--- config.mk ---
export PLATFORM = asap7
export DESIGN_NAME = fetch_unit_flat
export DESIGN_NICKNAME = d
export VERILOG_FILES = /design/src/rtl/fetch_unit_if.sv /design/src/rtl/fetch_unit.sv /design/src/flat_wrapper.sv
export SDC_FILE = /design/constraint.sdc
export NUM_CORES = 1
export LEC_CHECK = 0
export BUFFER_PORTS_ARGS = -buffer_cell BUFx2_ASAP7_75t_R
export CORE_AREA = 1 1 25.5 35.5
export CORNER = TC
export DETAILED_ROUTE_END_ITERATION = 16
export DIE_AREA = 0 0 26.5 36.5
export MAX_ROUTING_LAYER = M5
export PLACE_DENSITY_LB_ADDON = 0.25
export SYNTH_ARGS = -nofsm -noshare
export SYNTH_HDL_FRONTEND = slang
export SYNTH_SLANG_ARGS = --single-unit
export TNS_END_PERCENT = 50
--- constraint.sdc ---
# times in ps, capacitances in fF
create_clock -name clk -period 810 [get_ports clk]
set_clock_uncertainty 15 [all_clocks]
set_input_delay 81 -clock clk [delete_from_list [all_inputs] [get_ports clk]]
set_output_delay 81 -clock clk [all_outputs]
set_load 3 [all_outputs]
--- src/rtl/fetch_unit_if.sv ---
// Fetch unit channel bundle: instruction-memory request/response, redirect
// from branch resolution, and the decoded head-of-queue view for decode.
//   master : fetch_unit side (drives requests and the decode view)
//   slave  : environment side (memory, branch unit, decode)
interface fetch_unit_if;
  logic        imem_req_valid;
  logic        imem_req_ready;
  logic [31:0] imem_req_addr;
  logic        imem_rsp_valid;
  logic [31:0] imem_rsp_data;
  logic        redirect_valid;
  logic [31:0] redirect_pc;
  logic        id_valid;
  logic        id_ready;
  logic [31:0] id_pc;
  logic [31:0] id_instr;
  logic [6:0]  opcode;
  logic [2:0]  func3;
  logic [6:0]  func7;
  logic [4:0]  rd;
  logic [4:0]  rs1;
  logic [4:0]  rs2;

  modport master (
    output imem_req_valid, imem_req_addr,
    input  imem_req_ready, imem_rsp_valid, imem_rsp_data,
    input  redirect_valid, redirect_pc,
    output id_valid, id_pc, id_instr, opcode, func3, func7, rd, rs1, rs2,
    input  id_ready
  );

  modport slave (
    input  imem_req_valid, imem_req_addr,
    output imem_req_ready, imem_rsp_valid, imem_rsp_data,
    output redirect_valid, redirect_pc,
    input  id_valid, id_pc, id_instr, opcode, func3, func7, rd, rs1, rs2,
    output id_ready
  );
endinterface

--- src/rtl/fetch_unit.sv ---
// Instruction fetch stage. Owns the PC, issues word-aligned reads to
// instruction memory under a credit limit of DEPTH (outstanding + queued),
// buffers in-order responses in a DEPTH-entry queue tagged with their PC and
// presents the head to decode. A redirect flushes the queue and marks every
// in-flight request for dropping.
// Ports:
//   clk  - clock, rising edge
//   rst  - synchronous active-high reset
//   bus  - fetch_unit_if.master (imem req/rsp, redirect, decode view)
module fetch_unit #(
  parameter logic [31:0] RESET_PC = 32'h0000_0000,
  parameter int unsigned DEPTH    = 4
) (
  input  logic         clk,
  input  logic         rst,
  fetch_unit_if.master bus
);
  localparam int unsigned AW = $clog2(DEPTH);
  localparam int unsigned CW = $clog2(DEPTH + 1);
  localparam int unsigned SW = CW + 1;
  localparam logic [31:0] NOP = 32'h0000_0013;

  typedef struct packed {
    logic [31:0] pc;
    logic [31:0] instr;
  } entry_t;

  logic [31:0]   pc;
  logic [CW-1:0] outstanding;
  logic [CW-1:0] drop;
  logic [CW-1:0] count;
  logic [AW-1:0] q_rd, q_wr, t_rd, t_wr;
  entry_t        q_mem   [DEPTH];
  logic [31:0]   tag_mem [DEPTH];

  logic   credit_ok;
  logic   req_fire;
  logic   rsp_keep;
  logic   pop;
  entry_t head;
  logic   unused_redirect_lsb;

  // Issue credit from registered counters only; a same-cycle pop does not help.
  assign credit_ok = (SW'(outstanding) + SW'(count)) < SW'(DEPTH);

  assign bus.imem_req_valid = !rst && !bus.redirect_valid && credit_ok;
  assign bus.imem_req_addr  = pc;

  assign req_fire = bus.imem_req_valid && bus.imem_req_ready;
  assign rsp_keep = bus.imem_rsp_valid && (drop == '0);
  assign pop      = bus.id_valid && bus.id_ready;

  // Decode view of the queue head; NOP fields when empty.
  assign head         = q_mem[q_rd];
  assign bus.id_valid = (count != '0);
  assign bus.id_pc    = bus.id_valid ? head.pc : 32'h0;
  assign bus.id_instr = bus.id_valid ? head.instr : NOP;
  assign bus.opcode   = bus.id_instr[6:0];
  assign bus.func3    = bus.id_instr[14:12];
  assign bus.func7    = bus.id_instr[31:25];
  assign bus.rd       = bus.id_instr[11:7];
  assign bus.rs1      = bus.id_instr[19:15];
  assign bus.rs2      = bus.id_instr[24:20];

  assign unused_redirect_lsb = ^bus.redirect_pc[1:0];

  // PC, credit/drop counters and queue pointers.
  always_ff @(posedge clk) begin
    if (rst) begin
      pc          <= RESET_PC;
      outstanding <= '0;
      drop        <= '0;
      count       <= '0;
      q_rd        <= '0;
      q_wr        <= '0;
      t_rd        <= '0;
      t_wr        <= '0;
    end else if (bus.redirect_valid) begin
      pc          <= {bus.redirect_pc[31:2], 2'b00};
      // Every request still in flight, including ones already marked, is
      // dropped; a response landing this cycle is consumed as a drop here.
      outstanding <= outstanding - CW'(bus.imem_rsp_valid);
      drop        <= outstanding - CW'(bus.imem_rsp_valid);
      count       <= '0;
      q_rd        <= '0;
      q_wr        <= '0;
      t_rd        <= '0;
      t_wr        <= '0;
    end else begin
      if (req_fire) begin
        pc   <= pc + 32'd4;
        t_wr <= t_wr + AW'(1);
      end
      outstanding <= outstanding + CW'(req_fire) - CW'(bus.imem_rsp_valid);
      if (bus.imem_rsp_valid && (drop != '0)) begin
        drop <= drop - CW'(1);
      end
      if (rsp_keep) begin
        q_wr <= q_wr + AW'(1);
        t_rd <= t_rd + AW'(1);
      end
      if (pop) begin
        q_rd <= q_rd + AW'(1);
      end
      count <= count + CW'(rsp_keep) - CW'(pop);
    end
  end

  // Tag queue holds PCs of live (non-dropped) requests in issue order.
  always_ff @(posedge clk) begin
    if (!rst && !bus.redirect_valid) begin
      if (req_fire) begin
        tag_mem[t_wr] <= pc;
      end
      if (rsp_keep) begin
        q_mem[q_wr] <= {tag_mem[t_rd], bus.imem_rsp_data};
      end
    end
  end

  // Credit limit makes a push into a full queue without a pop impossible.
  always_ff @(posedge clk) begin
    if (!rst && !bus.redirect_valid) begin
      assert (!(rsp_keep && !pop && (count == CW'(DEPTH))))
        else $error("fetch_unit: instruction queue overflow");
    end
  end
endmodule

--- src/flat_wrapper.sv ---
// flat-port wrapper written by rule: the top's interface ports become plain ports
module fetch_unit_flat 
#(
  parameter logic [31:0] RESET_PC = 32'h0000_0000,
  parameter int unsigned DEPTH    = 4
)
  (clk, rst, bus_imem_req_valid, bus_imem_req_addr, bus_imem_req_ready, bus_imem_rsp_valid, bus_imem_rsp_data, bus_redirect_valid, bus_redirect_pc, bus_id_valid, bus_id_pc, bus_id_instr, bus_opcode, bus_func3, bus_func7, bus_rd, bus_rs1, bus_rs2, bus_id_ready);
  fetch_unit_if bus_i ();
  input  logic clk;
  input  logic rst;
  output wire logic [$bits(bus_i.imem_req_valid)-1:0] bus_imem_req_valid;
  output wire logic [$bits(bus_i.imem_req_addr)-1:0] bus_imem_req_addr;
  input wire logic [$bits(bus_i.imem_req_ready)-1:0] bus_imem_req_ready;
  input wire logic [$bits(bus_i.imem_rsp_valid)-1:0] bus_imem_rsp_valid;
  input wire logic [$bits(bus_i.imem_rsp_data)-1:0] bus_imem_rsp_data;
  input wire logic [$bits(bus_i.redirect_valid)-1:0] bus_redirect_valid;
  input wire logic [$bits(bus_i.redirect_pc)-1:0] bus_redirect_pc;
  output wire logic [$bits(bus_i.id_valid)-1:0] bus_id_valid;
  output wire logic [$bits(bus_i.id_pc)-1:0] bus_id_pc;
  output wire logic [$bits(bus_i.id_instr)-1:0] bus_id_instr;
  output wire logic [$bits(bus_i.opcode)-1:0] bus_opcode;
  output wire logic [$bits(bus_i.func3)-1:0] bus_func3;
  output wire logic [$bits(bus_i.func7)-1:0] bus_func7;
  output wire logic [$bits(bus_i.rd)-1:0] bus_rd;
  output wire logic [$bits(bus_i.rs1)-1:0] bus_rs1;
  output wire logic [$bits(bus_i.rs2)-1:0] bus_rs2;
  input wire logic [$bits(bus_i.id_ready)-1:0] bus_id_ready;
  assign bus_imem_req_valid = bus_i.imem_req_valid;
  assign bus_imem_req_addr = bus_i.imem_req_addr;
  assign bus_i.imem_req_ready = bus_imem_req_ready;
  assign bus_i.imem_rsp_valid = bus_imem_rsp_valid;
  assign bus_i.imem_rsp_data = bus_imem_rsp_data;
  assign bus_i.redirect_valid = bus_redirect_valid;
  assign bus_i.redirect_pc = bus_redirect_pc;
  assign bus_id_valid = bus_i.id_valid;
  assign bus_id_pc = bus_i.id_pc;
  assign bus_id_instr = bus_i.id_instr;
  assign bus_opcode = bus_i.opcode;
  assign bus_func3 = bus_i.func3;
  assign bus_func7 = bus_i.func7;
  assign bus_rd = bus_i.rd;
  assign bus_rs1 = bus_i.rs1;
  assign bus_rs2 = bus_i.rs2;
  assign bus_i.id_ready = bus_id_ready;
  fetch_unit #(.RESET_PC(RESET_PC), .DEPTH(DEPTH)) u_core (.clk(clk), .rst(rst), .bus(bus_i));
endmodule
--- asap7_excerpts/config.mk ---
# Excerpt of asap7/config.mk
# A value set with ?= is a default, which the design's own settings replace.
export DONT_USE_CELLS          = *x1p*_ASAP7* *xp*_ASAP7*
export DONT_USE_CELLS          += SDF* ICG*
export PLACE_DENSITY ?= 0.60
export MIN_ROUTING_LAYER       ?= M2
export MIN_CLK_ROUTING_LAYER   ?= M4
export MAX_ROUTING_LAYER       ?= M7
--- asap7_excerpts/tech.lef ---
# Excerpt of asap7/lef/asap7_tech_1x_201209.lef
LAYER M2
  TYPE ROUTING ;
  DIRECTION HORIZONTAL ;
  WIDTH 0.018 ;
  PITCH 0.045 0.036 ;
END M2
LAYER M3
  TYPE ROUTING ;
  DIRECTION VERTICAL ;
  PITCH 0.036 ;
  WIDTH 0.018 ;
END M3
LAYER M4
  TYPE ROUTING ;
  DIRECTION HORIZONTAL ;
  PITCH 0.048 ;
  WIDTH 0.024 ;
END M4
LAYER M5
  TYPE ROUTING ;
  DIRECTION VERTICAL ;
  PITCH 0.048 ;
  WIDTH 0.024 ;
END M5
LAYER M6
  TYPE ROUTING ;
  DIRECTION HORIZONTAL ;
  PITCH 0.064 ;
  WIDTH 0.032 ;
END M6
LAYER M7
  TYPE ROUTING ;
  DIRECTION VERTICAL ;
  PITCH 0.064 ;
  WIDTH 0.032 ;
  TYPE ROUTING ;
  DIRECTION VERTICAL ;
END M7
# Excerpt of asap7/lef/asap7sc7p5t_28_R_1x_220121a.lef
SITE asap7sc7p5t
  CLASS CORE ;
  SIZE 0.054 BY 0.270 ;
END asap7sc7p5t
--- asap7_excerpts/setRC.tcl ---
# Excerpt of asap7/setRC.tcl
# kohm/um and fF/um, for estimates until the routed wires are extracted.
set_layer_rc -layer M2 -resistance 4.62311E-02 -capacitance 1.84542E-01
set_layer_rc -layer M3 -resistance 3.63251E-02 -capacitance 1.53955E-01
set_layer_rc -layer M4 -resistance 2.03083E-02 -capacitance 1.89434E-01
set_layer_rc -layer M5 -resistance 1.93005E-02 -capacitance 1.71593E-01
set_layer_rc -layer M6 -resistance 1.18619E-02 -capacitance 1.76146E-01
set_layer_rc -layer M7 -resistance 1.25311E-02 -capacitance 1.47030E-01
set_wire_rc -signal -resistance 3.23151E-02 -capacitance 1.73323E-01
set_wire_rc -clock -resistance 5.13971E-02 -capacitance 1.44549E-01
--- asap7_excerpts/cells.lib ---
/* Parts of the Liberty data used for synthesis and timing (excerpt, values as in the source).
   Cells: for some kinds of gate, the type with the most total area after synthesis of run 1. Some
   cells of the worst setup path after layout of run 1 are included. Some of that path's arcs have
   their delay table, with only the index points near the path's slews and loads. All files have the
   units and conditions of the first. Other cells, attributes and tables are omitted. */
/* asap7/lib/NLDM/asap7sc7p5t_AO_RVT_TT_nldm_211120.lib.gz */
library (asap7sc7p5t_AO_RVT_TT_nldm_211120) {
  delay_model : table_lookup;
  capacitive_load_unit (1,ff);
  leakage_power_unit : "1pW";
  time_unit : "1ps";
  voltage_unit : "1V";
  nom_temperature : 25;
  nom_voltage : 0.7;
  operating_conditions (PVT_0P7V_25C) {
    process : 1;
    temperature : 25;
    voltage : 0.7;
  }
  cell (AO21x1_ASAP7_75t_R) {
    area : 0.08748;
    leakage_power () {
      value : 121.333;
    }
    pin (Y) {
      direction : output;
      function : "(A1 * A2) + (B)";
    }
    pin (A1) {
      direction : input;
      capacitance : 0.556025;
    }
    pin (A2) {
      direction : input;
      capacitance : 0.57002;
    }
    pin (B) {
      direction : input;
      capacitance : 0.570737;
    }
  }
}
/* asap7/lib/NLDM/asap7sc7p5t_INVBUF_RVT_TT_nldm_220122.lib.gz */
library (asap7sc7p5t_INVBUF_RVT_TT_nldm_211120) {
  lu_table_template (delay_template_7x7_x1) {
    variable_1 : input_net_transition;
    variable_2 : total_output_net_capacitance;
  }
  cell (BUFx10_ASAP7_75t_R) {
    area : 0.20412;
    pin (Y) {
      direction : output;
      function : "A";
      timing () {
        related_pin : "A";
        timing_sense : positive_unate;
        timing_type : combinational;
        cell_fall (delay_template_7x7_x1) {
          index_1 ("160, 320");
          index_2 ("46.08, 92.16");
          values ( \
            "77.7016, 93.6286", \
            "99.3516, 115.726" \
          );
        }
      }
    }
    pin (A) {
      direction : input;
      capacitance : 1.20694;
    }
  }
  cell (BUFx2_ASAP7_75t_R) {
    area : 0.0729;
    leakage_power () {
      value : 136.426;
    }
    pin (Y) {
      direction : output;
      function : "A";
      timing () {
        related_pin : "A";
        timing_sense : positive_unate;
        timing_type : combinational;
        cell_fall (delay_template_7x7_x1) {
          index_1 ("5, 10, 20");
          index_2 ("2.88, 5.76");
          values ( \
            "21.5177, 26.7805", \
            "23.2247, 28.4881", \
            "26.8191, 32.0155" \
          );
        }
      }
    }
    pin (A) {
      direction : input;
      capacitance : 0.534279;
    }
  }
}
/* asap7/lib/NLDM/asap7sc7p5t_OA_RVT_TT_nldm_211120.lib.gz */
library (asap7sc7p5t_OA_RVT_TT_nldm_211120) {
  lu_table_template (delay_template_7x7_x1) {
    variable_1 : input_net_transition;
    variable_2 : total_output_net_capacitance;
  }
  cell (OA211x2_ASAP7_75t_R) {
    area : 0.11664;
    pin (Y) {
      direction : output;
      function : "(A1 * B * C) + (A2 * B * C)";
      timing () {
        related_pin : "A2";
        timing_sense : positive_unate;
        timing_type : combinational;
        cell_fall (delay_template_7x7_x1) {
          index_1 ("160, 320");
          index_2 ("1.44, 2.88");
          values ( \
            "68.507, 72.948", \
            "90.3945, 95.163" \
          );
        }
      }
    }
    pin (A1) {
      direction : input;
      capacitance : 0.488092;
    }
    pin (A2) {
      direction : input;
      capacitance : 0.516908;
    }
    pin (B) {
      direction : input;
      capacitance : 0.393812;
    }
    pin (C) {
      direction : input;
      capacitance : 0.404454;
    }
  }
  cell (OA21x2_ASAP7_75t_R) {
    area : 0.10206;
    leakage_power () {
      value : 177.822;
    }
    pin (Y) {
      direction : output;
      function : "(A1 * B) + (A2 * B)";
      timing () {
        related_pin : "A2";
        timing_sense : positive_unate;
        timing_type : combinational;
        cell_fall (delay_template_7x7_x1) {
          index_1 ("20, 40");
          index_2 ("1.44, 2.88");
          values ( \
            "28.2634, 31.7266", \
            "34.282, 37.7652" \
          );
        }
      }
    }
    pin (A1) {
      direction : input;
      capacitance : 0.554684;
    }
    pin (A2) {
      direction : input;
      capacitance : 0.584891;
    }
    pin (B) {
      direction : input;
      capacitance : 0.572654;
    }
  }
}
/* asap7/lib/NLDM/asap7sc7p5t_SEQ_RVT_TT_nldm_220123.lib */
library (asap7sc7p5t_SEQ_RVT_TT_nldm_220123) {
  lu_table_template (delay_template_7x7) {
    variable_1 : input_net_transition;
    variable_2 : total_output_net_capacitance;
  }
  cell (DFFHQNx1_ASAP7_75t_R) {
    area : 0.2916;
    leakage_power () {
      value : 229.737;
    }
    pin (QN) {
      direction : output;
      function : "IQN";
    }
    pin (CLK) {
      direction : input;
      capacitance : 0.474736;
    }
    pin (D) {
      direction : input;
      capacitance : 0.558822;
    }
    ff (IQN,IQNN) {
      clocked_on : "CLK";
      next_state : "!D";
    }
  }
  cell (DFFHQNx3_ASAP7_75t_R) {
    area : 0.32076;
    pin (QN) {
      direction : output;
      function : "IQN";
      timing () {
        related_pin : "CLK";
        timing_sense : non_unate;
        timing_type : rising_edge;
        cell_fall (delay_template_7x7) {
          index_1 ("10, 20");
          index_2 ("46.08, 92.16");
          values ( \
            "138.738, 190.93", \
            "142.064, 194.257" \
          );
        }
      }
    }
    pin (CLK) {
      direction : input;
      capacitance : 0.475262;
    }
    pin (D) {
      direction : input;
      capacitance : 0.55868;
    }
    ff (IQN,IQNN) {
      clocked_on : "CLK";
      next_state : "!D";
    }
  }
}
/* asap7/lib/NLDM/asap7sc7p5t_SIMPLE_RVT_TT_nldm_211120.lib.gz */
library (asap7sc7p5t_SIMPLE_RVT_TT_nldm_211120) {
  cell (NAND2x1_ASAP7_75t_R) {
    area : 0.08748;
    leakage_power () {
      value : 91.2355;
    }
    pin (Y) {
      direction : output;
      function : "(!A) + (!B)";
    }
    pin (A) {
      direction : input;
      capacitance : 0.990183;
    }
    pin (B) {
      direction : input;
      capacitance : 0.990331;
    }
  }
}
Word level (Yosys, flattened, before mapping)
Memories as Yosys holds them, arrays and structs flattened. A register that Yosys moved wholly into a read port is not among the register bits. Cells that the tools add are included.

Input port bits: 70. Memory bits (writable): 384. Bits in registers: 49. Logic and storage cells: 55. Bits in read-only memories: 0. Bits in latches: 0. Memories: 2. Output and inout port bits: 130.

Eq/ne operators: 0. Div/mod/pow operators: 0. $mul: 0. Reduce and logical (&&, ||, !) cells: 14. Shifts and indexed selects: 0. Magnitude comparators: 1. $add $sub $neg: 12. Multiplexer cells: 17. Bitwise logic cells: 0.

Memory list: u_core.q_mem (depth 4, width 64, read ports 1, clocked after memory_dff 1, write ports 1, RTL line fetch_unit.sv:33) `entry_t q_mem [DEPTH];`; u_core.tag_mem (depth 4, width 32, read ports 1, clocked after memory_dff 1, write ports 1, RTL line fetch_unit.sv:34) `logic [31:0] tag_mem [DEPTH];`.

Operator list (number): 2-to-1 mux 32 bit (4); adder 32 x 3 -> 32 bit, second input constant (1); 2-to-1 mux 3 bit (3); subtractor 3 x 1 -> 3 bit (3); adder 2 x 1 -> 2 bit, second input constant (4); 2-to-1 mux 2 bit (4); adder 3 x 1 -> 3 bit (2); logical AND 1 bit (6); 2-to-1 mux 1 bit (6); nonzero test 3 bit (2); adder 3 x 3 -> 4 bit (1); less-than comparator 4 x 3 -> 1 bit, second input constant (1); nonzero test 2 bit (2); logical NOT 3 bit (1); subtractor 3 x 1 -> 3 bit, second input constant (1); logical NOT 1 bit (2); OR reduction 2 bit (1).

Logic depth before layout (Yosys ltp)
Gate-level depths: netlist of run 1.

Depth after elaboration: 7. Depth in mapped cells: 10. Depth with buffers taken out: 9.

Least setup slack after synthesis of run 1
No wires, ideal clock.

Path type: input to register. Start point: input bus_redirect_valid. End point: register u_core.outstanding[2]. Required time: 777.7 ps. Setup time: 17.3 ps. Arrival: 342.0 ps. Path slack: 435.8 ps. Buffers on the path: 2. Stages: 9. Cells stage by stage: BUFx3 > NOR2x1 > AND4x1 > BUFx2 > NAND2x1 > FAx1 > XOR2x2 > XNOR2x2 > AND2x2.

Longest elaborated chain between the ends: 7.

RTL lines: start, declared (RTL line flat_wrapper.sv:16) `input wire logic [$bits(bus_i.redirect_valid)-1:0] bus_redirect_valid;`; logical NOT 1 bit (RTL line fetch_unit.sv:46) `assign bus.imem_req_valid = !rst && !bus.redirect_valid && credit_ok;`; logical AND 1 bit (2 in a row) (RTL line fetch_unit.sv:46); logical AND 1 bit (RTL line fetch_unit.sv:49) `assign req_fire = bus.imem_req_valid && bus.imem_req_ready;`; adder 3 x 1 -> 3 bit (RTL line fetch_unit.sv:94) `outstanding <= outstanding + CW'(req_fire) - CW'(bus.imem_rsp_valid);`; subtractor 3 x 1 -> 3 bit (RTL line fetch_unit.sv:94); 2-to-1 mux 3 bit (*) (RTL line fetch_unit.sv:78) `end else if (bus.redirect_valid) begin`; end signal, assigned (RTL line fetch_unit.sv:82) `outstanding <= outstanding - CW'(bus.imem_rsp_valid);`; end signal, assigned (RTL line fetch_unit.sv:94); end, declared (RTL line fetch_unit.sv:29) `logic [CW-1:0] outstanding;`.

Every way passes the cells marked *; elsewhere a longest branch is shown, timed or not. A chain may end at the register's enable or synchronous reset.

Cells and area after synthesis of run 1, for the excerpt's cell types
Cells by type: DFFHQNx1 (number 419, area of all instances 122.180 sq um); OA21x2 (number 397, area of all instances 40.518 sq um); NAND2x1 (number 414, area of all instances 36.217 sq um); OA211x2 (number 166, area of all instances 19.362 sq um); BUFx2 (number 212, area of all instances 15.455 sq um); AO21x1 (number 135, area of all instances 11.810 sq um); types not in the excerpt (29) (number 598, area of all instances 45.942 sq um); total (number 2341, area of all instances 291.483 sq um).

Slew, load and delay along the final worst setup path of run 1
With extracted wires. A load is pins plus wire; the timer also models wire resistance, so a delay can differ from the table's value at that load.

Path type: register to output. Clock arrival at the launching flip-flop: 95.3 ps.

Arcs: DFFHQNx3 (timing arc CLK -> QN, edges rise -> fall, wire delay to the input 0.0 ps, input transition 16.7 ps, output load 60.76 fF, arc delay 143.8 ps); BUFx10 (timing arc A -> Y, edges fall -> fall, wire delay to the input 12.9 ps, input transition 185.5 ps, output load 85.56 fF, arc delay 72.7 ps); OA211x2 (timing arc A2 -> Y, edges fall -> fall, wire delay to the input 92.8 ps, input transition 295.7 ps, output load 0.79 fF, arc delay 84.9 ps); OA21x2 (timing arc A2 -> Y, edges fall -> fall, wire delay to the input 0.1 ps, input transition 20.7 ps, output load 1.81 fF, arc delay 29.2 ps); BUFx2 (timing arc A -> Y, edges fall -> fall, wire delay to the input 0.4 ps, input transition 15.4 ps, output load 3.18 fF, arc delay 25.6 ps).

Arrival: 558.0 ps. Required time: 714.0 ps. Path slack: 156.0 ps.

==> metrics.cfg, run 1 <==
[clock_network]
cts.repair.resized = 0
path_clk_slew_ps = 19
clock_latency_ps = 101
cts_root_buffer = BUFx8
cts_made_buffers = 24
cts_tree = built
h-tree-depth = 1
clock_sinks = 419
clk_path_buf_depth = 3

[placed_design]
place_inst = 2590
portBuffers = 193
post-dp-hpwl_mm = 3.94
gp_congestion = 0.574

[synthesis]
syn_area_um2 = 291
ys_warn_count = 1
yosysTopAreaCellShare_pct = 41.9
async_flop_share_pct = 0
syn_area_per_cell_um2 = 0.125
yosysSeqAreaShare_pct = 41.9
synth_top_area_cell = DFFHQNx1
synth.distinct_cells = 35
ys_ff_latch = 419
synthFlopType = DFFHQNx1
syn_inst = 2341
synth.area.top_cells = DFFHQNx1 42%, OA21x2 14%, NAND2x1 12%

[floorplanning]
io_pins = 200
dieArea_um2 = 967
num_rows = 127
die-height_um = 36.5
core_um2 = 839
die_x_um = 26.5
start_util_pct = 34.7

[global_routing]
grt_pass1_vias = 18200
grt_remaining_overflow = 0
grt_use_total_pct = 10.3
grt_pass1_wl_mm = 9.94
grt_max_degree = 121

[worst_hold_path]
worstHoldStart = bus_redirect_pc[8]
min_to = u_core.bus.imem_req_addr[8]
min_path_type = primary input to flip-flop
holdPathStages = 4

[worst_setup_path]
cp_max_fo = 96
critPathTopFamily = flip-flops
end_kind = output pin
path_cells = BUFx10 -> OA211x2 -> OA21x2 -> BUFx2
required_ps = 714
worstPathArrival_ps = 558
r2r_cells = 5
slowest_stage = DFFHQNx3
crit_type = flip-flop to output pin
crit_buf_inv = 2
critPathMaxStageDelay_ps = 144
rrSetupSlack_ps = 379
start_kind = flip-flop
r2r_end = u_core.tag_mem[3][14]
crit_cells = 4
r2r-start = u_core.outstanding[1]

[sta]
worst-slew-pin-transition_ps = 304
hold_ws_ps = 4.95
fmax_mhz = 1530
rsz0062_at_grt = no
hold_viol_final = 0
slew_headroom_pct = 5.04
fin_setup_tns_ps = 0
finalMaxSlewViolations = 0
min_period_over_period_pct = 80.7
min_period_ps = 654
finalSetupViolCount = 0

[routing]
m2_length_mm = 2.78
drtAntennaViolNets = 0
wl_per_cell_um = 2.45
m4WireLength_um = 479
dr_wl_m3_mm = 3.21
vias = 19600
first_pass_iters = 4
viasPerCell = 7.33
drtIter0Drc = 427
drc_errors = 0
wirelength_mm = 6.56

[cells_and_area]
antenna_cells = 0
areaGrowthSynthToFinish_pct = 7.57
nNetsFinal = 2475
drive_gt1_share_pct = 43.0
mostFrequentLayoutCells = 416 x DFFHQNx1, 414 x NAND2x1, 397 x OA21x2
stdcell_count = 2675
final_common_cell = DFFHQNx1

[status]
outcome = finished, final reports clean

[power_and_ir_drop]
cellLeakagePower_nw = 307
p_per_area_mw_per_mm2 = 6380
ir_worst_vdd_mv = 1.72

[flow_run]
cap_viol_max_count = 0

==> metal layers <==
metal	track usage, %	vias to the layer above	part of all wire, %
M1	-	7754	-
M5	1.05	0	1.5
M3	16.5	846	49
M4	1.70	105	7.3
M6	-	0	0
M7	-	-	0
M2	19.1	10900	42
==> stage by stage <==
stage | cell area (um^2) | util (%) | power (mW) | setup slack [ps]
CTS | 313 | 37.4 | 2.01 | 234
global placement | 299 | 35.6 | 1.51 | 301
global route | 314 | 37.4 | 2.06 | 185
floorplan | 292 | - | 1.43 | 436
finish | 314 | 37.4 | 2.00 | 156
detailed placement | 299 | 35.6 | 1.52 | 296
==> cell type report <==
class	count	area, um^2
clock inverter	9	1.30
tie	4	0.175
fill	3936	525
multi-input combinational	1457	142
inverter	236	10.4
sequential	419	122
timing repair buffer	261	19.8
tap	254	7.41
clock buffer	35	10.3
==> timing repair <==
action                    4_1_cts  5_1_grt
setup buffers                   0        0
hold buffers                   38        3
hold endpoints to repair       72        3
==> how the worst max path moves through the flow <==
stage	from	to	slack [ps]
4_1_cts	flip-flop	bus_rs2[4]	234
2_1_floorplan	bus_redirect_valid	u_core.outstanding[2]	436
5_1_grt	flip-flop	bus_rs2[4]	185
6_report	flip-flop	bus_id_instr[26]	156
3_5_place_dp	rst	u_core.tag_mem[3][19]	296
3_3_place_gp	rst	u_core.tag_mem[3][11]	301
==> synthesized netlist by cell type (13+ instances only) <==
master,count
AND2x2,83
NAND2x1,414
AO21x1,135
OA211x2,166
OA21x2,397
BUFx3,13
OR2x2,71
AND3x1,23
DFFHQNx1,419
NOR2x1,52
OR3x1,28
INVx1,235
BUFx2,212
==> worst reg2reg max path, delay by kind of cell (launching register included) <==
kind / cells / stage delay, ps
simple gates: 2 / 117
compound gates: 2 / 116
buf+inv: 1 / 86
flops: 1 / 83
==> where the power goes <==
part | switching (mW) | internal (mW) | total [mW] | leakage (nW)
combinational | 0.243 | 0.334 | 0.577 | 197
clock | 0.230 | 0.278 | 0.507 | 17.2
sequential | 0.0897 | 0.828 | 0.918 | 93.2
total | 0.562 | 1.44 | 2.00 | 307
==> state kept, by name (all words and copies together), names as in the netlist, named ones only <==
signal,flops
u_core.q_wr,2
u_core.q_mem,248
u_core.count,3
u_core.bus.imem_req_addr,30
u_core.drop,3
u_core.t_rd,2
u_core.t_wr,2
u_core.tag_mem,120
u_core.outstanding,3
u_core.q_rd,2
==> cells by family (layout without fill, tap and decap cells) <==
| family | after synthesis | after routing | share of synthesized area (%) |
|---|---|---|---|
| adder cells (fa/ha/maj) | 2 | 2 | 0.140 |
| XOR/XNOR | 13 | 13 | 0.720 |
| AO/OA/AOI/OAI | 740 | 740 | 26.5 |
| AND/OR/NAND/NOR | 702 | 702 | 21.3 |
| buffers and inverters | 464 | 541 | 9.38 |
| flip-flops | 419 | 419 | 41.9 |
| other | 1 | 4 | 0.0150 |
Power figures use the tool's default switching activity.
==> inputs of run 2 (changes only) <==
==> constraint.sdc (replaced) <==
# times in ps, capacitances in fF
create_clock -name clk -period 540 [get_ports clk]
set_clock_uncertainty 15 [all_clocks]
set_input_delay 54 -clock clk [delete_from_list [all_inputs] [get_ports clk]]
set_output_delay 54 -clock clk [all_outputs]
set_load 3 [all_outputs]
==> run 2 against run 1 <==
- die area unchanged
- via count increased by 2.9%
- sequential power increased by 50%
- worst hold slack improved by 0.68 ps
- count of clock-buffer cells in the layout increased by 5
- highest routed layer unchanged
- sequential cell count unchanged
- routed wire length increased by 0.81%
- critical endpoint is now bus_rd[0]
- first-iteration DRC count decreased by 19%
- critical path depth increased by 1
- largest cell class unchanged
==> metrics.cfg, run 2 (synthesis gave the netlist of run 1 again) <==
[placed_design]
pre_cts_ws_ps = 111
place_inst = 2590
portBuffers = 193
gp_congestion = 0.586
place_area_um2 = 299
post-dp-hpwl_mm = 3.90

[worst_setup_path]
end_kind = output pin
critPathMaxStageDelay_ps = 79
slowest_stage = DFFHQNx1
required_ps = 471
crit_type = flip-flop to output pin
worstPathArrival_ps = 430
cp_max_fo = 61
path_cells = AND3x1 -> INVx2 -> BUFx3 -> OA21x2 -> BUFx2
start_kind = flip-flop

[clock_network]
cts_tree = built
clk_path_buf_depth = 3
clock_latency_ps = 99
clock_sinks = 419
cts_made_buffers = 24
path_clk_slew_ps = 16
h-tree-depth = 1
postCtsSetupRepairBufs = 0
cts_root_buffer = BUFx8

[routing]
drtAntennaViolNets = 0
viasPerCell = 7.13
wirelength_mm = 6.61
vias = 20200
m4WireLength_um = 528
wl_per_cell_um = 2.34
dr_wl_m3_mm = 3.21
first_pass_iters = 4
drc_errors = 0
m2_length_mm = 2.77
drtIter0Drc = 345

[cells_and_area]
final_core_util_pct = 38.6
top_register = u_core.q_mem
mostFrequentLayoutCells = 416 x DFFHQNx1, 414 x NAND2x1, 397 x OA21x2
drive_gt1_share_pct = 46.5
nNetsFinal = 2630
fillerInstances = 3983
fin_area_um2 = 324
areaGrowthSynthToFinish_pct = 11.1
multi_input_area_um2 = 142
seqCellArea_um2 = 122
stdcell_count = 2830
final_common_cell = DFFHQNx1
antenna_cells = 0
largest_register_ffs = 248

[sta]
worst_slack_ps = 41.2
rsz0062_at_grt = no
finalSetupViolCount = 0
hold_ws_ps = 5.63
finalMaxSlewViolations = 0
min_period_ps = 499
worst-slew-pin-transition_ps = 245
slew_headroom_pct = 23.6
fin_setup_tns_ps = 0
hold_viol_final = 0
min_period_over_period_pct = 92.4
fmax_mhz = 2000

[global_routing]
grt_remaining_overflow = 0
grt_use_total_pct = 10.5
grt_pass1_wl_mm = 10.2
grt_max_degree = 96
grt_pass1_vias = 19000

[power_and_ir_drop]
p_per_area_mw_per_mm2 = 9220
intPower_mw = 2.15
p_switching_mw = 0.837
p_sw_share_pct = 28.1
combPwrFrac_pct = 30.4
total_power_mw = 2.98
pwr-share-clk_pct = 23.5
sequentialPowerShare_pct = 46.2
ir_worst_vdd_mv = 3.39
cellLeakagePower_nw = 318

[flow_run]
cap_viol_max_count = 0

[status]
outcome = finished, final reports clean

[floorplanning]
io_pins = 200
dieArea_um2 = 967
start_util_pct = 34.7
die-height_um = 36.5
num_rows = 127
die_x_um = 26.5
core_um2 = 839

[worst_hold_path]
min_path_type = primary input to flip-flop

## run 2: final timing paths
check / to / from / slack [ps] / depth (start not counted)
min reg2reg: u_core.q_mem[3][0] / u_core.q_mem[3][0] / 50 / 2
max reg2reg: u_core.q_mem[3][60] / flip-flop / 129 / 6
max: bus_rd[0] / u_core.count[1] / 41 / 5
min: u_core.q_mem[1][19] / bus_imem_rsp_data[19] / 6 / 4
## run 2: worst max-delay path: cells and delay by family (launching register included)
family / cells / cell delay, ps
DFF: 1 / 79
AOI/OAI and AO/OA: 1 / 53
buffers and inverters: 3 / 92
and+or+nand+nor: 1 / 56
## run 2: power by group through the flow
stage	clock network [mW]	logic, mW	registers [mW]
6_report	0.700	0.906	1.38
5_1_grt	0.737	0.958	1.39
4_1_cts	0.711	0.912	1.38
3_5_place_dp	0	0.866	1.41
3_3_place_gp	0	0.857	1.41
2_1_floorplan	0	0.757	1.39
## run 2: final cells by class
type	instances	share of cell area (%)
flip-flops and latches	419	37.8
repair buffers	416	9.69
multi-input cells	1457	43.8
well taps	254	2.29
clock inverters	4	0.185
tie cells	4	0.0540
inverters	236	3.20
clock buffers	40	2.97
## run 2: per-layer routing
metal / global-route usage [%] / part of all wire [%]
M2: 19.6 / 42
M3: 16.6 / 48
M4: 1.63 / 8.0
M5: 1.05 / 1.6
M6: - / 0
M7: - / 0
## run 2: timing repair
action                                 4_1_cts  5_1_grt
resized for setup                            0        0
endpoints found under the hold margin      164        1
hold buffers                               195        1
